The PDK used here is IHP SG13G2 with a modified .lib file: the timing, capacitance and power values were changed, while the .lef, .gds and wire RC files are unchanged. All results below are for the modified .lib, and differ from what the original PDK gives.

[src/rtl/rom_arb_pkg.sv]
// ---------------------------------------------------------------------------
// rom_arb_pkg
// Shared types and constants for the instruction-ROM arbiter.
//   port_e       : requester identifiers (IF = 0, DR = 1); also used as the
//                  bit index into the 2-bit req/gnt vectors.
//   resp_state_e : per-port response register state (IDLE / VALID).
//   ROM_DEPTH_DEF, IDX_W_DEF : default geometry of the ROM.
//   ERR_RDATA    : read data returned with an error response.
//   STAT_W       : width of the optional statistics counters.
//   sat_inc()    : saturating increment for those counters.
// ---------------------------------------------------------------------------
package rom_arb_pkg;

   typedef enum logic {
      PORT_IF = 1'b0,
      PORT_DR = 1'b1
   } port_e;

   typedef enum logic {
      RESP_IDLE  = 1'b0,
      RESP_VALID = 1'b1
   } resp_state_e;

   localparam int unsigned ROM_DEPTH_DEF = 32;
   localparam int unsigned IDX_W_DEF     = 8;
   localparam logic [31:0] ERR_RDATA     = 32'h0;
   localparam int unsigned STAT_W        = 16;

   function automatic logic [STAT_W-1:0] sat_inc(input logic [STAT_W-1:0] v);
      return (v == '1) ? v : v + STAT_W'(1);
   endfunction

endpackage

[src/rtl/rr_arb2.sv]
// ---------------------------------------------------------------------------
// rr_arb2
// Two-input round-robin arbiter with a 1-bit last-grant pointer.
//   clk   in   system clock, rising edge
//   reset in   asynchronous, active-low reset (pointer -> PORT_DR)
//   stall in   suppresses all grants this cycle
//   req   in   [PORT_IF] / [PORT_DR] requests
//   gnt   out  one-hot (or zero) combinational grant
// The pointer moves only when a grant is issued, so idle and stalled cycles
// leave the round-robin order untouched.
// ---------------------------------------------------------------------------
module rr_arb2
   import rom_arb_pkg::*;
(
   input  logic       clk,
   input  logic       reset,
   input  logic       stall,
   input  logic [1:0] req,
   output logic [1:0] gnt
);

   port_e r_last;

   always_comb begin
      // NOTE: every output of this block gets a default first so no path
      // leaves it unassigned, which would otherwise infer a latch.
      gnt = 2'b00;
      if (!stall) begin
         if (req[PORT_IF] && req[PORT_DR]) begin
            // Conflict: the port that did not win last time goes now.
            if (r_last == PORT_DR) gnt[PORT_IF] = 1'b1;
            else                   gnt[PORT_DR] = 1'b1;
         end else begin
            gnt = req;
         end
      end
   end

   // Reset value PORT_DR makes IF the winner of the first conflict.
   always_ff @(posedge clk or negedge reset) begin
      // NOTE: state is updated with non-blocking assignments so every flop
      // samples the pre-edge values, independent of statement order.
      if (!reset)              r_last <= PORT_DR;
      else if (gnt[PORT_IF])   r_last <= PORT_IF;
      else if (gnt[PORT_DR])   r_last <= PORT_DR;
   end

endmodule

[src/rtl/rom_arbiter.sv]
// ---------------------------------------------------------------------------
// rom_arbiter
// Shares one combinational instruction ROM between instruction fetch (IF)
// and a data-read port (DR, also used by the debug loader). One grant per
// cycle, round-robin on conflict, registered response one cycle after grant.
//
// Ports:
//   clk, reset            clock / async active-low reset
//   stall                 blocks new grants (pending responses still emerge)
//   if_req, if_addr       IF request, byte address held until if_gnt
//   if_gnt                IF accepted this cycle (combinational)
//   if_rvalid/rdata/err   IF one-cycle response pulse, err qualified by rvalid
//   dr_*                  same set for the DR port
//   rom_addr              granted requester's address, 0 when idle
//   rom_data              combinational ROM data for rom_addr
//   stat_*_cnt            (ROM_ARB_STATS_EN only) saturating 16-bit counters
//
// Build option: define ROM_ARB_STATS_EN to add the statistics counters and
// their output ports; without it the block is otherwise identical.
// ---------------------------------------------------------------------------
module rom_arbiter
   import rom_arb_pkg::*;
#(
   parameter int unsigned ROM_DEPTH = ROM_DEPTH_DEF,
   parameter int unsigned IDX_W     = IDX_W_DEF
) (
   input  logic        clk,
   input  logic        reset,
   input  logic        stall,
   input  logic        if_req,
   input  logic [31:0] if_addr,
   output logic        if_gnt,
   output logic        if_rvalid,
   output logic [31:0] if_rdata,
   output logic        if_err,
   input  logic        dr_req,
   input  logic [31:0] dr_addr,
   output logic        dr_gnt,
   output logic        dr_rvalid,
   output logic [31:0] dr_rdata,
   output logic        dr_err,
   output logic [31:0] rom_addr,
   input  logic [31:0] rom_data
`ifdef ROM_ARB_STATS_EN
   ,
   output logic [STAT_W-1:0] stat_if_cnt,
   output logic [STAT_W-1:0] stat_dr_cnt,
   output logic [STAT_W-1:0] stat_conflict_cnt
`endif
);

   // Misaligned, high bits above the index field set, or index past the end.
   function automatic logic addr_err(input logic [31:0] a);
      logic [IDX_W-1:0] idx;
      idx = a[IDX_W+1:2];
      return (a[1:0] != 2'b00) || (a[31:IDX_W+2] != '0) || (32'(idx) >= ROM_DEPTH);
   endfunction

   logic [1:0]  w_req;
   logic [1:0]  w_gnt;
   logic        w_err;
   logic [31:0] w_rdata;

   resp_state_e r_if_state;
   resp_state_e r_dr_state;
   logic [31:0] r_if_rdata;
   logic [31:0] r_dr_rdata;
   logic        r_if_err;
   logic        r_dr_err;

   assign w_req[PORT_IF] = if_req;
   assign w_req[PORT_DR] = dr_req;

   rr_arb2 u_rr_arb2 (
      .clk   (clk),
      .reset (reset),
      .stall (stall),
      .req   (w_req),
      .gnt   (w_gnt)
   );

   assign if_gnt   = w_gnt[PORT_IF];
   assign dr_gnt   = w_gnt[PORT_DR];
   assign rom_addr = if_gnt ? if_addr : (dr_gnt ? dr_addr : 32'h0);

   // One checker suffices: only the granted address reaches rom_addr.
   assign w_err   = addr_err(rom_addr);
   assign w_rdata = w_err ? ERR_RDATA : rom_data;

   // Response registers: VALID for exactly the cycle after a grant.
   always_ff @(posedge clk or negedge reset) begin
      if (!reset) begin
         r_if_state <= RESP_IDLE;
         r_dr_state <= RESP_IDLE;
         r_if_rdata <= '0;
         r_dr_rdata <= '0;
         r_if_err   <= 1'b0;
         r_dr_err   <= 1'b0;
      end else begin
         r_if_state <= if_gnt ? RESP_VALID : RESP_IDLE;
         r_dr_state <= dr_gnt ? RESP_VALID : RESP_IDLE;
         r_if_err   <= if_gnt & w_err;
         r_dr_err   <= dr_gnt & w_err;
         if (if_gnt) r_if_rdata <= w_rdata;
         if (dr_gnt) r_dr_rdata <= w_rdata;
      end
   end

   assign if_rvalid = (r_if_state == RESP_VALID);
   assign dr_rvalid = (r_dr_state == RESP_VALID);
   assign if_rdata  = r_if_rdata;
   assign dr_rdata  = r_dr_rdata;
   assign if_err    = r_if_err;
   assign dr_err    = r_dr_err;

`ifdef ROM_ARB_STATS_EN
   logic [STAT_W-1:0] r_stat_if;
   logic [STAT_W-1:0] r_stat_dr;
   logic [STAT_W-1:0] r_stat_conflict;

   always_ff @(posedge clk or negedge reset) begin
      if (!reset) begin
         r_stat_if       <= '0;
         r_stat_dr       <= '0;
         r_stat_conflict <= '0;
      end else begin
         if (if_gnt)                     r_stat_if       <= sat_inc(r_stat_if);
         if (dr_gnt)                     r_stat_dr       <= sat_inc(r_stat_dr);
         if (if_req && dr_req && !stall) r_stat_conflict <= sat_inc(r_stat_conflict);
      end
   end

   assign stat_if_cnt       = r_stat_if;
   assign stat_dr_cnt       = r_stat_dr;
   assign stat_conflict_cnt = r_stat_conflict;
`endif

endmodule

[config.mk]
export PLATFORM = ihp-sg13g2
export DESIGN_NAME = rom_arbiter
export DESIGN_NICKNAME = d
export VERILOG_FILES = /design/src/rtl/rom_arb_pkg.sv /design/src/rtl/rr_arb2.sv /design/src/rtl/rom_arbiter.sv
export SDC_FILE = /design/constraint.sdc
export NUM_CORES = 1
export LEC_CHECK = 0
export BUFFER_PORTS_ARGS = -buffer_cell sg13g2_buf_2
export CELL_PAD_IN_SITES_DETAIL_PLACEMENT = 1
export CELL_PAD_IN_SITES_GLOBAL_PLACEMENT = 1
export CORE_ASPECT_RATIO = 0.75
export CORE_MARGIN = 25
export CORE_UTILIZATION = 36
export DETAILED_ROUTE_END_ITERATION = 8
export GPL_TIMING_DRIVEN = 0
export LIB_FILES = /design/modified/sg13g2_stdcell_typ_1p20V_25C.lib
export MAX_ROUTING_LAYER = Metal4
export PLACE_DENSITY = 0.93
export SYNTH_ARGS = -nofsm -noshare
export SYNTH_HDL_FRONTEND = slang
export SYNTH_SLANG_ARGS = --single-unit
[constraint.sdc]
create_clock -name clk -period 2.4 [get_ports clk]
set_clock_uncertainty 0.1 [all_clocks]
set_input_delay 0.36 -clock clk [delete_from_list [all_inputs] [get_ports clk]]
set_output_delay 0.36 -clock clk [all_outputs]
set_load 0.02 [all_outputs]
[ihp-sg13g2_excerpts/config.mk]
# Excerpt of ihp-sg13g2/config.mk
# The design's config.mk overrides what is set with ?=.
export DONT_USE_CELLS += \
sg13g2_lgcp_1 \
sg13g2_sighold \
sg13g2_slgcp_1 \
sg13g2_dfrbp_2
export CORE_MARGIN ?= 17.5
export PLACE_DENSITY ?= 0.65
export MIN_ROUTING_LAYER    ?= Metal2
export MAX_ROUTING_LAYER    ?= Metal5
[ihp-sg13g2_excerpts/tech.lef]
# Excerpt of ihp-sg13g2/lef/sg13g2_tech.lef
LAYER Metal2
  TYPE ROUTING ;
  DIRECTION VERTICAL ;
  PITCH 0.48 ;
  WIDTH 0.20 ;
END Metal2
LAYER Metal3
  TYPE ROUTING ;
  DIRECTION HORIZONTAL ;
  PITCH 0.42 ;
  WIDTH 0.20 ;
END Metal3
LAYER Metal4
  TYPE ROUTING ;
  DIRECTION VERTICAL ;
  PITCH 0.48 ;
  WIDTH 0.20 ;
END Metal4
LAYER Metal5
  TYPE ROUTING ;
  DIRECTION HORIZONTAL ;
  PITCH 0.42 ;
  WIDTH 0.20 ;
END Metal5
# Excerpt of ihp-sg13g2/lef/sg13g2_stdcell.lef
SITE CoreSite
  CLASS CORE ;
  SIZE 0.48 BY 3.78 ;
END CoreSite
[ihp-sg13g2_excerpts/setRC.tcl]
# Excerpt of ihp-sg13g2/setRC.tcl
# kohm/um and pF/um, for estimates until the routed wires are extracted.
set_layer_rc -layer Metal2 -resistance 2.53519E-03 -capacitance 1.69121E-04
set_layer_rc -layer Metal3 -resistance 1.54329E-03 -capacitance 1.82832E-04
set_layer_rc -layer Metal4 -resistance 6.31424E-04 -capacitance 1.66454E-04
set_layer_rc -layer Metal5 -resistance 6.84051E-04 -capacitance 8.57431E-05
set_wire_rc -signal -resistance 2.07259E-03 -capacitance 1.73072E-04
set_wire_rc -clock -resistance 2.48603E-03 -capacitance 1.44812E-04
[ihp-sg13g2_excerpts/modified/cells.lib]
/* modified .lib (not the original values) */
/* Excerpt of the modified library that the flow read. It holds, for a selection of cell families,
   the type with the most total area after synthesis of run 1. Some cells of the worst setup path
   after layout of run 1 are included. Delay tables are given for some arcs of that path, cut to the
   rows and columns near its slews and loads. Where several tables fit an arc's edges, the slowest
   sets its delay; tables that set no delay on this path are left out. Further tables are examples,
   with their first few index points only. Other cells, attributes and tables are omitted. */
/* /design/modified/sg13g2_stdcell_typ_1p20V_25C.lib (modified) */
library (sg13g2_stdcell_typ_1p20V_25C) {
  delay_model : table_lookup;
  capacitive_load_unit (1,pf);
  leakage_power_unit : "1pW";
  time_unit : "1ns";
  voltage_unit : "1V";
  input_threshold_pct_fall : 50;
  input_threshold_pct_rise : 50;
  nom_voltage : 1.2;
  output_threshold_pct_fall : 50;
  output_threshold_pct_rise : 50;
  slew_lower_threshold_pct_fall : 20;
  slew_lower_threshold_pct_rise : 20;
  slew_upper_threshold_pct_fall : 80;
  slew_upper_threshold_pct_rise : 80;
  power_lut_template (POWER_7x7ds1) {
    variable_1 : input_transition_time;
    variable_2 : total_output_net_capacitance;
  }
  lu_table_template (TIMING_DELAY_7x7ds1) {
    variable_1 : input_net_transition;
    variable_2 : total_output_net_capacitance;
  }
  power_lut_template (passive_POWER_7x1ds1) {
    variable_1 : input_transition_time;
  }
  cell (sg13g2_a22oi_1) {
    area : 10.8486;
    cell_leakage_power : 144.42;
    pin (Y) {
      direction : "output";
      function : "!((A1*A2)+(B1*B2))";
      timing () {
        related_pin : "A2";
        timing_sense : negative_unate;
        timing_type : combinational;
        when : "(A1 * B1)";
        cell_rise (TIMING_DELAY_7x7ds1) {
          index_1 ("0.0186, 0.0966, 0.174");
          index_2 ("0.001, 0.0234");
          values ( \
            "0.0791949, 0.247899", \
            "0.117954, 0.291477", \
            "0.142217, 0.328057" \
          );
        }
      }
    }
    pin (A1) {
      direction : "input";
      capacitance : 0.00332086;
    }
    pin (A2) {
      direction : "input";
      capacitance : 0.00331239;
    }
    pin (B1) {
      direction : "input";
      capacitance : 0.00325052;
    }
    pin (B2) {
      direction : "input";
      capacitance : 0.00322647;
    }
  }
  cell (sg13g2_and2_1) {
    area : 9.072;
    cell_leakage_power : 122.473;
    pin (X) {
      direction : "output";
      function : "(A*B)";
      timing () {
        related_pin : "A";
        timing_sense : positive_unate;
        timing_type : combinational;
        cell_rise (TIMING_DELAY_7x7ds1) {
          index_1 ("0.0186, 0.0966");
          index_2 ("0.001, 0.0234");
          values ( \
            "0.0749162, 0.152643", \
            "0.111291, 0.190117" \
          );
        }
      }
    }
    pin (A) {
      direction : "input";
      capacitance : 0.00233916;
    }
    pin (B) {
      direction : "input";
      capacitance : 0.00233323;
    }
  }
  cell (sg13g2_buf_16) {
    area : 45.36;
    cell_leakage_power : 1357.68;
    pin (X) {
      direction : "output";
      function : "A";
    }
    pin (A) {
      direction : "input";
      capacitance : 0.0187549;
    }
  }
  cell (sg13g2_buf_4) {
    area : 14.5152;
    pin (X) {
      direction : "output";
      function : "A";
      timing () {
        related_pin : "A";
        timing_sense : positive_unate;
        timing_type : combinational;
        cell_fall (TIMING_DELAY_7x7ds1) {
          index_1 ("0.0186, 0.0966");
          index_2 ("0.001, 0.0936");
          values ( \
            "0.10116, 0.205167", \
            "0.161749, 0.267389" \
          );
        }
      }
    }
    pin (A) {
      direction : "input";
      capacitance : 0.00407237;
    }
  }
  cell (sg13g2_dfrbpq_1) {
    area : 48.9888;
    cell_leakage_power : 342.046;
    pin (Q) {
      direction : "output";
      function : "IQ";
    }
    pin (CLK) {
      direction : "input";
      capacitance : 0.00224344;
      internal_power () {
        rise_power (passive_POWER_7x1ds1) {
          index_1 ("0.0186, 0.0966");
          values ( \
            "0.0132562, 0.0127926" \
          );
        }
      }
    }
    pin (D) {
      direction : "input";
      capacitance : 0.00114989;
    }
    pin (RESET_B) {
      direction : "input";
      capacitance : 0.00412019;
    }
    ff (IQ,IQN) {
      clear : "RESET_B'";
      clocked_on : "CLK";
      next_state : "D";
    }
  }
  cell (sg13g2_dfrbpq_2) {
    area : 50.8032;
    pin (Q) {
      direction : "output";
      function : "IQ";
      timing () {
        related_pin : "CLK";
        timing_sense : non_unate;
        timing_type : rising_edge;
        cell_rise (TIMING_DELAY_7x7ds1) {
          index_1 ("0.0186, 0.0966");
          index_2 ("0.001, 0.0468");
          values ( \
            "0.179203, 0.255992", \
            "0.21938, 0.29616" \
          );
        }
      }
    }
    pin (CLK) {
      direction : "input";
      capacitance : 0.00225104;
    }
    pin (D) {
      direction : "input";
      capacitance : 0.00115286;
    }
    pin (RESET_B) {
      direction : "input";
      capacitance : 0.00415588;
    }
    ff (IQ,IQN) {
      clear : "RESET_B'";
      clocked_on : "CLK";
      next_state : "D";
    }
  }
  cell (sg13g2_inv_1) {
    area : 5.4432;
    cell_leakage_power : 52.9227;
    pin (Y) {
      direction : "output";
      function : "!(A)";
      timing () {
        related_pin : "A";
        timing_sense : negative_unate;
        timing_type : combinational;
        cell_rise (TIMING_DELAY_7x7ds1) {
          index_1 ("0.0186, 0.0966");
          index_2 ("0.001, 0.0234, 0.039");
          values ( \
            "0.0261172, 0.107819, 0.162734", \
            "0.0505884, 0.161771, 0.218874" \
          );
        }
      }
    }
    pin (A) {
      direction : "input";
      capacitance : 0.00275275;
    }
  }
  cell (sg13g2_nand2_2) {
    area : 10.8864;
    pin (Y) {
      direction : "output";
      function : "!(A*B)";
      timing () {
        related_pin : "A";
        timing_sense : negative_unate;
        timing_type : combinational;
        cell_fall (TIMING_DELAY_7x7ds1) {
          index_1 ("0.0186, 0.0966, 0.174");
          index_2 ("0.001, 0.0468");
          values ( \
            "0.0355315, 0.164463", \
            "0.0622902, 0.217453", \
            "0.077388, 0.263479" \
          );
        }
      }
    }
    pin (A) {
      direction : "input";
      capacitance : 0.00458513;
    }
    pin (B) {
      direction : "input";
      capacitance : 0.00468477;
    }
  }
  cell (sg13g2_nand3_1) {
    area : 9.072;
    cell_leakage_power : 68.876;
    pin (Y) {
      direction : "output";
      function : "!(A*B*C)";
      internal_power () {
        related_pin : "C";
        rise_power (POWER_7x7ds1) {
          index_1 ("0.0186, 0.0966");
          index_2 ("0.001, 0.0234, 0.039");
          values ( \
            "0.00179284, 0.00180193, 0.00177173", \
            "0.001631, 0.0017206, 0.00171618" \
          );
        }
      }
    }
    pin (A) {
      direction : "input";
      capacitance : 0.00236141;
    }
    pin (B) {
      direction : "input";
      capacitance : 0.00246778;
    }
    pin (C) {
      direction : "input";
      capacitance : 0.00244292;
    }
  }
  cell (sg13g2_nor2_1) {
    area : 7.2576;
    cell_leakage_power : 63.8511;
    pin (Y) {
      direction : "output";
      function : "!(A+B)";
    }
    pin (A) {
      direction : "input";
      capacitance : 0.00316231;
    }
    pin (B) {
      direction : "input";
      capacitance : 0.00303582;
    }
  }
  cell (sg13g2_nor4_2) {
    area : 21.7728;
    pin (Y) {
      direction : "output";
      function : "!(A+B+C+D)";
      timing () {
        related_pin : "B";
        timing_sense : negative_unate;
        timing_type : combinational;
        cell_rise (TIMING_DELAY_7x7ds1) {
          index_1 ("0.0186, 0.0966, 0.174");
          index_2 ("0.001, 0.0468");
          values ( \
            "0.2011, 0.720485", \
            "0.249049, 0.770946", \
            "0.280257, 0.811078" \
          );
        }
      }
    }
    pin (A) {
      direction : "input";
      capacitance : 0.00598924;
    }
    pin (B) {
      direction : "input";
      capacitance : 0.00594585;
    }
    pin (C) {
      direction : "input";
      capacitance : 0.00589894;
    }
    pin (D) {
      direction : "input";
      capacitance : 0.00575533;
    }
  }
  cell (sg13g2_o21ai_1) {
    area : 9.072;
    cell_leakage_power : 116.509;
    pin (Y) {
      direction : "output";
      function : "!((A1+A2)*B1)";
      timing () {
        related_pin : "A1";
        timing_sense : negative_unate;
        timing_type : combinational;
        cell_rise (TIMING_DELAY_7x7ds1) {
          index_1 ("0.0966, 0.174");
          index_2 ("0.001, 0.0234");
          values ( \
            "0.104883, 0.281635", \
            "0.125272, 0.312142" \
          );
        }
      }
      internal_power () {
        related_pin : "B1";
        rise_power (POWER_7x7ds1) {
          index_1 ("0.0186, 0.0966");
          index_2 ("0.001, 0.0234");
          values ( \
            "0.00179519, 0.00233957", \
            "0.00163261, 0.00208938" \
          );
        }
      }
    }
    pin (A1) {
      direction : "input";
      capacitance : 0.00273096;
    }
    pin (A2) {
      direction : "input";
      capacitance : 0.00270589;
    }
    pin (B1) {
      direction : "input";
      capacitance : 0.0025998;
    }
  }
  cell (sg13g2_or4_1) {
    area : 14.5152;
    cell_leakage_power : 76.9476;
    pin (X) {
      direction : "output";
      function : "(A+B+C+D)";
      timing () {
        related_pin : "A";
        timing_sense : positive_unate;
        timing_type : combinational;
        cell_rise (TIMING_DELAY_7x7ds1) {
          index_1 ("0.0186, 0.0966, 0.174");
          index_2 ("0.001, 0.0234, 0.039");
          values ( \
            "0.0776825, 0.15777, 0.208582", \
            "0.127224, 0.207136, 0.257966", \
            "0.161459, 0.24279, 0.293435" \
          );
        }
      }
    }
    pin (A) {
      direction : "input";
      capacitance : 0.00284664;
    }
    pin (B) {
      direction : "input";
      capacitance : 0.00274687;
    }
    pin (C) {
      direction : "input";
      capacitance : 0.00271083;
    }
    pin (D) {
      direction : "input";
      capacitance : 0.00262052;
    }
  }
}
The following results are with the modified .lib, not the original.
-- Use of the excerpt's cells after synthesis of run 1
- cells by type (library cell ; count ; total area (um^2)):
    dfrbpq_1 ; 69 ; 3380.2
    nand3_1 ; 75 ; 680.4
    o21ai_1 ; 68 ; 616.9
    a22oi_1 ; 24 ; 260.4
    buf_16 ; 4 ; 181.4
    and2_1 ; 18 ; 163.3
    buf_4 ; 8 ; 116.1
    inv_1 ; 18 ; 98.0
    nor2_1 ; 11 ; 79.8
    nor4_2 ; 3 ; 65.3
    or4_1 ; 1 ; 14.5
    nand2_2 ; 1 ; 10.9
    types not in the excerpt (14) ; 123 ; 1003.4
    all cells ; 423 ; 6670.6

-- Slew, load and delay along the final worst setup path of run 1
Extracted parasitics: loads include the wires, and delays are computed at the effective capacitance, not at the whole load.
- kind: register -> register
- clock arrival at the launching flip-flop: 0.5510 ns
- arc by arc (library cell ; pins ; edge in and out ; input wire delay (ns) ; slew at the input (ns) ; fanout ; load (pF) ; cell delay (ns) ; arrival at the output (ns)):
    dfrbpq_2 ; CLK -> Q ; rise -> rise ; 0.0000 ; 0.0546 ; 3 ; 0.0198 ; 0.2291 ; 0.7801
    nand2_2 ; A -> Y ; rise -> fall ; 0.0004 ; 0.0562 ; 2 ; 0.0231 ; 0.1165 ; 0.8970
    buf_8 ; A -> X ; fall -> fall ; 0.0006 ; 0.1094 ; 4 ; 0.0428 ; 0.1929 ; 1.0905
    buf_4 ; A -> X ; fall -> fall ; 0.0010 ; 0.0539 ; 5 ; 0.0345 ; 0.1659 ; 1.2574
    a22oi_1 ; A2 -> Y ; fall -> rise ; 0.0008 ; 0.0656 ; 2 ; 0.0162 ; 0.2189 ; 1.4771
    a21oi_2 ; A1 -> Y ; rise -> fall ; 0.0002 ; 0.2178 ; 1 ; 0.0111 ; 0.1527 ; 1.6301
    nor4_2 ; B -> Y ; fall -> rise ; 0.0002 ; 0.1047 ; 2 ; 0.0197 ; 0.4661 ; 2.0964
    buf_8 ; A -> X ; rise -> rise ; 0.0004 ; 0.4180 ; 2 ; 0.0338 ; 0.2955 ; 2.3922
    buf_16 ; A -> X ; rise -> rise ; 0.0005 ; 0.0751 ; 5 ; 0.0978 ; 0.1653 ; 2.5580
    buf_16 ; A -> X ; rise -> rise ; 0.0020 ; 0.0630 ; 3 ; 0.0425 ; 0.1386 ; 2.6986
    buf_16 ; A -> X ; rise -> rise ; 0.0008 ; 0.0422 ; 8 ; 0.0551 ; 0.1262 ; 2.8257
    nand3_1 ; A -> Y ; rise -> fall ; 0.0008 ; 0.0452 ; 1 ; 0.0036 ; 0.0886 ; 2.9150
    o21ai_1 ; A1 -> Y ; fall -> rise ; 0.0000 ; 0.1275 ; 1 ; 0.0112 ; 0.1952 ; 3.1102
- arrival time: 3.1104 ns
- data required time: 2.6727 ns
- path slack: -0.4377 ns

The following results are with the modified .lib, not the original.
==> out/qor.yml, run 1 <==
p_leak_nw: 328
avgSynthCellArea_um2: 15.8
rr_worst_depth: 12
cts_tree: "done"
setup_viol: 90
dpl.hpwl_um: 21700
crit_path_start_kind: "flop"
hold_violations: 0
placementRows: 30
tapCellCount: 0
fin_nets: 864
antenna_found_initial: 0
drcViolationCount: 0
cts_root_buffer: "buf_8"
wl_per_cell_um: 44.5
yosysTopAreaCell: "dfrbpq_1"
dieArea_um2: 34800
drive_gt1_frac: 0.426
grt_max_degree: 17
drt_iter0_markers: 518
first_global_vias: 5048
period_share: 1.18
portBuffers: 201
fmax_mhz: 352
dieWidth_um: 207
wirelength_um: 34400
synth_top_area_share: 0.507
cts-buffers-inserted: 17
path_clk_slew_ns: 0.06
end_kind: "flop"
tns_ns: -26.02
rsz0062_at_grt: "yes"
hold_ws_ns: 0.219
path_max_fanout: 8
relSlewSlack: 0.823
synth_area_leaders: "dfrbpq_1 51%, nand3_1 10%, o21ai_1 9.2%"
grt_pass1_wl_um: 44400
syn_inst: 423
synth_cell_type_count: 26
viasPerCell: 6.72
clk-insertion-delay-late_ns: 0.55
io_pins: 203
layout_setup_ws_ns: -0.438
start_util: 0.376
vias: 5186
area_growth_pct: 85.2
drv_fanout: 1
drt-pass1-iter-count: 5
clock_path_buffers: 2
yosysSeqAreaShare: 0.507
powerDensity_nw_per_um2: 353
cts_max_level: 4
core_um2: 17700
ant_nets: 0
hold-path-cell-count: 2
worst_pin_slew_ns: 0.445
violations: "fanout limit, setup timing"
syn_nets: 524
worstSetupPathType: "reg -> reg"
antenna_cells: 0
grt_overflow: 0
worstPathArrival_ns: 3.11
ys_seq_elements: 69
gp_congestion: 0.736
yosysWarnings: 1
cap_violations: 0
clock-sinks: 69
synth.cell_area_um2: 6670
grtUsageTotal: 0.162
outcome: "complete, but fails checks"
peakVddDrop_mv: 7.06
final-max-slew-violation-count: 0
die_h_um: 168
timing.reg2reg.setup_slack_ns: -0.44
hp-class: "reg -> reg"
required_ns: 2.67
fin_crit_ns: 2.84
[report_power, final]
| part | internal (mW) | switching (mW) | total, mW |
|---|---|---|---|
| sequential | 1.92 | 0.0179 | 1.94 |
| clock | 1.06 | 0.442 | 1.50 |
| combinational | 0.495 | 0.422 | 0.917 |
[stage by stage]
step           std cells  power [mW]  cell area (um2)  utilization  setup WS [ns]
2_1_floorplan        423        2.21             6670            -         0.0633
3_3_place_gp         624        2.41             8500        0.479         -0.890
3_5_place_dp         674        2.47             8860        0.499          -2.07
4_1_cts              756        4.21            11800        0.663         -0.276
5_1_grt              772        4.46            12400        0.696         -0.568
6_report             772        4.36            12400        0.696         -0.438
[flip-flops by register name, summed over array words and instances (netlist names)]
signal            cells
if_rvalid             1
dr_rvalid             1
dr_rdata             32
if_rdata             32
u_rr_arb2.r_last      1
dr_err                1
if_err                1
[final timing paths]
check,end,startpoint
max in group asynchronous,dr_rdata[21],reset
min in group asynchronous,if_rdata[27],reset
min,dr_rdata[21],dr_rdata[21]
max reg2reg,if_rdata[26],u_rr_arb2.r_last
max,if_rdata[26],u_rr_arb2.r_last
min reg2reg,dr_rdata[21],dr_rdata[21]
[cells by family after synthesis]
logic type             count (synthesis)  synth area share
AOI/OAI and AO/OA                    103             0.147
DFF                                   69             0.507
and+or+nand+nor                      194             0.252
buffers and inverters                 57            0.0938
[area by class of cell]
class / count / area [um2]
Buffer: 36 / 891
Clock buffer: 28 / 829
Fill cell: 1081 / 5390
Timing Repair Buffer: 323 / 4360
Sequential cell: 69 / 3380
Multi-Input combinational cell: 297 / 2720
Inverter: 19 / 169
[Yosys cell counts (all sizes together)]
cell type,count
a21oi,11
a22oi,24
and2,18
and3,1
and4,1
buf,38
dfrbpq,69
inv,19
nand2,73
nand2b,1
nand3,75
nand4,4
nor2,11
nor2b,2
nor3,1
nor4,6
o21ai,68
or4,1
[worst max-delay path: stages, from the launching register on]
cell	delay (ns)
dfrbpq_2	0.23
nand2_2	0.12
buf_8	0.19
buf_4	0.17
a22oi_1	0.22
a21oi_2	0.15
nor4_2	0.47
buf_8	0.30
buf_16	0.17
buf_16	0.14
buf_16	0.13
nand3_1	0.09
o21ai_1	0.20
[metal layers]
metal	global-route usage	up-vias	wire (um)
Metal1	-	2220	-
Metal2	0.305	2658	18100
Metal3	0.172	308	13400
Metal4	0.00617	0	2860
Metal5	-	-	0
[layout by cell type, fill, tap and decap left out, drive strengths merged]
master       count
buf            355
nand3           75
nand2           73
dfrbpq          69
o21ai           68
dlygate4sd3     32
a22oi           24
inv             19
and2            18
nor2            11
a21oi           11
nor4             6
nand4            4
nor2b            2
nand2b           1
or4              1
nor3             1
and4             1
and3             1
[timing repair]
action	4_1_cts	5_1_grt
endpoints found under the setup margin	98	97
setup buffers	23	20
hold buffers	32	0
resized for setup	164	51
hold endpoints to repair	61	0
pin swaps	87	50
Note: power is estimated with default switching activity, not from simulation.
==> inputs of run 2 (changes only) <==
CELL_PAD_IN_SITES_DETAIL_PLACEMENT = 0   (was 1)
SETUP_SLACK_MARGIN = 0.5   (was unset)
The following results are with the modified .lib, not the original.
==> run 2 against run 1 <==
The flow still finishes with violations (fanout limit, setup timing). Routed wire length is 20% lower. Count of clock-buffer cells in the layout stayed put. Power is 0.31% higher. Critical endpoint is now if_err. Largest cell class unchanged. Largest power group unchanged.
==> out/qor.yml, run 2 (same netlist as run 1, synthesis figures left out) <==
gp_congestion: 0.726  # -1.4%
drt-pass1-iter-count: 5  # unchanged
fin_crit_ns: 3.33  # +0.487 ns
drcViolationCount: 0  # unchanged
antenna_cells: 0  # unchanged
ant_nets: 0  # unchanged
clock-sinks: 69  # unchanged
p_leak_nw: 381  # +16%
dpl.cell_count: 674  # unchanged
hold_violations: 0  # unchanged
rsz0062_at_grt: "yes"
cts_max_level: 4  # unchanged
first_global_vias: 4897  # -3.0%
drv_fanout: 1  # unchanged
worstReg2RegStart: "u_rr_arb2.r_last"
layout_setup_ws_ns: -0.925  # -0.487 ns
crit_path_start_kind: "flop"
grt_overflow: 0  # unchanged
cts_root_buffer: "buf_8"
pwr-share-seq: 0.443  # -0.002
violations: "fanout limit, setup timing"
tns_ns: -40.31  # -14.29 ns
mostFrequentLayoutCell: "buf_2"
p_switching_uw: 830  # -5.8%
p_total_mw: 4.37  # +0.31%
fin_nets: 904  # +4.6%
relSlewSlack: 0.835  # +0.0123
hold-path-cell-count: 2  # unchanged
worst_pin_slew_ns: 0.414  # -0.0308 ns
wl_per_cell_um: 33.8  # -24%
final_cell_mix: "190 x buf_2, 100 x buf_1, 75 x nand3_1"
rr_worst_depth: 18  # +6
grt_max_degree: 17  # unchanged
portBuffers: 201  # unchanged
path_max_fanout: 6  # -2
crit_end: "if_err"
die_h_um: 168  # unchanged
final_util: 0.727  # +0.0307
clock_path_buffers: 2  # unchanged
combPwrFrac: 0.220  # +0.010
cap_violations: 0  # unchanged
layout.cells.non_filler: 812  # +5.2%
p_int_mw: 3.54  # +1.9%
placementRows: 30  # unchanged
io_pins: 203  # unchanged
end_kind: "flop"
clk-insertion-delay-late_ns: 0.54  # about the same
grtUsageTotal: 0.141  # -0.0213
worstPathArrival_ns: 3.62  # +0.51 ns
p_clk_frac: 0.336  # -0.008
worstSetupPathType: "reg -> reg"
core_um2: 17700  # unchanged
hold_ws_ns: 0.215  # -0.00390 ns
dieArea_um2: 34800  # unchanged
period_share: 1.39  # +0.203
drive_gt1_frac: 0.409  # -0.0173
required_ns: 2.69  # +0.02 ns
dieWidth_um: 207  # unchanged
vias: 4862  # -6.2%
timing.reg2reg.setup_slack_ns: -0.93  # -0.49 ns
start_util: 0.376  # unchanged
final-max-slew-violation-count: 0  # unchanged
tapCellCount: 0  # unchanged
drt_iter0_markers: 453  # -13%
setup.worst_path.start: "u_rr_arb2.r_last"
hp-class: "reg -> reg"
dpl.hpwl_um: 19700  # -8.9%
cts_tree: "done"
setup_viol: 94  # +4.4%
rr_endpoint: "if_err"
grt_pass1_wl_um: 38900  # -12%
path_clk_slew_ns: 0.05  # about the same
antenna_found_initial: 0  # unchanged
area_growth_pct: 93.4
fmax_mhz: 301  # -15%
cts-buffers-inserted: 17  # unchanged
netSwitchingFraction: 0.190  # -0.0123
outcome: "complete, but fails checks"
powerDensity_nw_per_um2: 339  # -3.9%
viasPerCell: 5.99  # -11%
wirelength_um: 27400  # -20%
peakVddDrop_mv: 3.80  # -46%
[run 2: final cells by class]
type,instances,area (um2)
plain buffers,38,1100
clock buffers,28,829
fillers,741,4840
inverters,19,151
multi-input cells,297,2720
flip-flops and latches,69,3380
repair buffers,361,4710
[run 2: worst max-delay path, cell delays in order (launching register included)]
cell	delay [ns]
dfrbpq_2	0.23
nand2_2	0.11
buf_8	0.19
buf_16	0.13
buf_16	0.12
nand4_1	0.08
o21ai_1	0.12
nor4_2	0.46
buf_1	0.27
buf_1	0.16
buf_1	0.14
buf_1	0.13
buf_1	0.12
buf_1	0.12
buf_1	0.13
buf_1	0.13
buf_2	0.14
and3_2	0.19
a21oi_2	0.09
[run 2: worst min-delay path by stage]
stage	slack, ns	start	to
2_1_floorplan	0.25	u_rr_arb2.r_last	u_rr_arb2.r_last
3_3_place_gp	0.20	dr_rdata[0]	dr_rdata[0]
3_5_place_dp	0.20	if_rdata[20]	if_rdata[20]
4_1_cts	0.22	if_rdata[20]	if_rdata[20]
5_1_grt	0.23	if_rdata[26]	if_rdata[26]
6_report	0.22	if_rdata[20]	if_rdata[20]
[run 2: power groups by stage]
stage	logic [mW]	registers [mW]	clock network [mW]
finish	0.962	1.94	1.47
global route	1.01	1.94	1.54
CTS	0.898	1.94	1.48
detailed placement	0.532	1.97	0
global placement	0.477	1.97	0
floorplan	0.260	1.99	0
[run 2: metal layers]
layer,up-vias,wire length [um],global-route usage
Metal3,269,11200,0.152
Metal4,0,2210,0.00969
Metal1,2294,-,-
Metal2,2299,14000,0.258
Metal5,-,0,-
[run 2: stage by stage]
step	cell area [um2]	setup WS, ns
after detailed placement	9110	-2.07
after floorplan	6920	0.194
after global placement	8740	-0.335
after global routing	12900	-1.10
after CTS	12600	-0.429
final	12900	-0.925
[run 2: repair_timing]
action / CTS / global route
endpoints found under the setup margin: 102 / 100
setup buffers: 67 / 11
hold buffers: 32 / 0
pin swaps: 111 / 23
resized for setup: 177 / 22
hold endpoints to repair: 64 / 0
==> inputs of run 3 (changes only) <==
MAX_ROUTING_LAYER = unset   (was Metal4)
The following results are with the modified .lib, not the original.
==> run 3 against run 2 <==
Highest routed layer is now Metal5. Largest power group unchanged. Sequential share of layout area shrank 0.070 points. The run still ends with fanout limit, setup timing unresolved. Final cell count is 0.62% higher. First-iteration DRC count shrank 14%. Setup slack improved by 0.017 ns.
==> out/qor.yml, run 3 (same netlist as run 1, synthesis figures left out) <==
outcome: "complete, but fails checks"
violations: "fanout limit, setup timing"
cts_root_buffer: "buf_8"
die_h_um: 168  # unchanged
dieWidth_um: 207  # unchanged
powerDensity_nw_per_um2: 339  # about the same
p_total_mw: 4.38  # +0.21%
cts_tree: "done"
worstSetupPathType: "reg -> reg"
rr_endpoint: "if_err"
drt-pass1-iter-count: 5  # unchanged
worst_pin_slew_ns: 0.439  # +0.0248 ns
hold-path-cell-count: 2  # unchanged
viasPerCell: 5.98  # -0.10%
relSlewSlack: 0.825  # -0.00989
fmax_mhz: 302  # +0.51%
portBuffers: 201  # unchanged
antenna_found_initial: 0  # unchanged
end_kind: "flop"
tns_ns: -41.48  # -1.18 ns
min_from: "if_rdata[7]"
final_util: 0.729  # +0.00194
clock-sinks: 69  # unchanged
min_to: "if_rdata[7]"
antenna_cells: 0  # unchanged
clock_path_buffers: 2  # unchanged
required_ns: 2.69  # about the same
ant_nets: 0  # unchanged
worstReg2RegStart: "u_rr_arb2.r_last"
grt_max_degree: 17  # unchanged
area_growth_pct: 93.9
placementRows: 30  # unchanged
fin_crit_ns: 3.31  # -0.0168 ns
wl_per_cell_um: 33.6  # -0.50%
io_pins: 203  # unchanged
p_leak_nw: 381  # about the same
gp_congestion: 0.580  # -20%
drv_fanout: 1  # unchanged
clk-insertion-delay-late_ns: 0.53  # about the same
period_share: 1.38  # -0.00700
rr_worst_depth: 18  # unchanged
path_clk_slew_ns: 0.05  # about the same
layout.cells.non_filler: 817  # +0.62%
tapCellCount: 0  # unchanged
grtUsageTotal: 0.102  # -0.0388
path_max_fanout: 6  # unchanged
detailedPlace.worstSlack_ns: -2.07  # unchanged
mostFrequentLayoutCell: "buf_2"
peakVddDrop_mv: 3.79  # -0.25%
final_cell_mix: "191 x buf_2, 102 x buf_1, 75 x nand3_1"
fin_nets: 909  # +0.55%
place_area_um2: 9110  # unchanged
design_area_um2: 12900  # +0.27%
first_global_vias: 4865  # -0.65%
layout_setup_ws_ns: -0.908  # +0.0168 ns
dpl.cell_count: 674  # unchanged
cap_violations: 0  # unchanged
cts-buffers-inserted: 17  # unchanged
worstPathArrival_ns: 3.60  # -0.02 ns
wirelength_um: 27500  # +0.11%
setup_viol: 95  # +1.1%
hold_ws_ns: 0.217  # +0.00167 ns
final-max-slew-violation-count: 0  # unchanged
drt_iter0_markers: 388  # -14%
drcViolationCount: 0  # unchanged
hold_violations: 0  # unchanged
dieArea_um2: 34800  # unchanged
fill_cells: 731  # -1.3%
core_um2: 17700  # unchanged
rsz0062_at_grt: "yes"
start_util: 0.376  # unchanged
timing.reg2reg.setup_slack_ns: -0.91  # +0.02 ns
grt_overflow: 0  # unchanged
vias: 4887  # +0.51%
cts_max_level: 4  # unchanged
dpl.hpwl_um: 19700  # unchanged
crit_path_start_kind: "flop"
grt_pass1_wl_um: 38700  # -0.46%
hp-class: "reg -> reg"
drive_gt1_frac: 0.412  # +0.00362
## run 3: cell count changes in the layout (fill, tap and decap cells not counted), sizes merged
cell,delta
buf,+5
## run 3: power breakdown
group          internal, mW  switching (mW)  total [mW]
Combinational         0.567           0.404       0.971
Sequential             1.92          0.0150        1.94
Clock                  1.06           0.414        1.47
## run 3: critical path: stages (launching register included)
cell and delay, ns:
dfrbpq_2 0.23, nand2_2 0.11, buf_8 0.19, buf_16 0.14, buf_16 0.12, nand4_1 0.07
o21ai_1 0.11, nor4_2 0.48, buf_1 0.26, buf_1 0.15, buf_1 0.13, buf_1 0.13
buf_1 0.12, buf_1 0.13, buf_1 0.13, buf_1 0.14, buf_2 0.14, and3_2 0.19
a21oi_2 0.08
## run 3: final cells by class
cell class                 instances  area, um2  share of cell area
buffer                            38       1080              0.0835
multi-input combinational        297       2730               0.211
timing repair buffer             366       4760               0.368
inverter                          19        151              0.0116
clock buffer                      28        829              0.0641
sequential                        69       3380               0.261
## run 3: what timing repair did
item / 4_1_cts / 5_1_grt
gates resized for setup: 177 / 26
setup endpoints to repair: 102 / 100
pin swaps: 111 / 27
hold buffers: 32 / 0
setup buffers: 67 / 16
endpoints found under the hold margin: 64 / 0
## run 3: routing by layer
| metal | GRT usage | wire [um] | up-vias |
|---|---|---|---|
| Metal1 | - | - | 2308 |
| Metal2 | 0.261 | 14300 | 2321 |
| Metal3 | 0.150 | 11200 | 253 |
| Metal4 | 0.00944 | 1890 | 5 |
| Metal5 | 0 | 24 | - |
## run 3: worst max path at each step
stage,cells past startpoint,slack [ns],start,end
after CTS,18,-0.43,u_rr_arb2.r_last,dr_err
after detailed placement,14,-2.07,if_req,if_rdata[12]
after global routing,18,-1.04,u_rr_arb2.r_last,dr_err
after global placement,9,-0.34,if_req,if_rdata[3]
after floorplan,9,0.19,dr_req,dr_rdata[30]
final,18,-0.91,u_rr_arb2.r_last,if_err
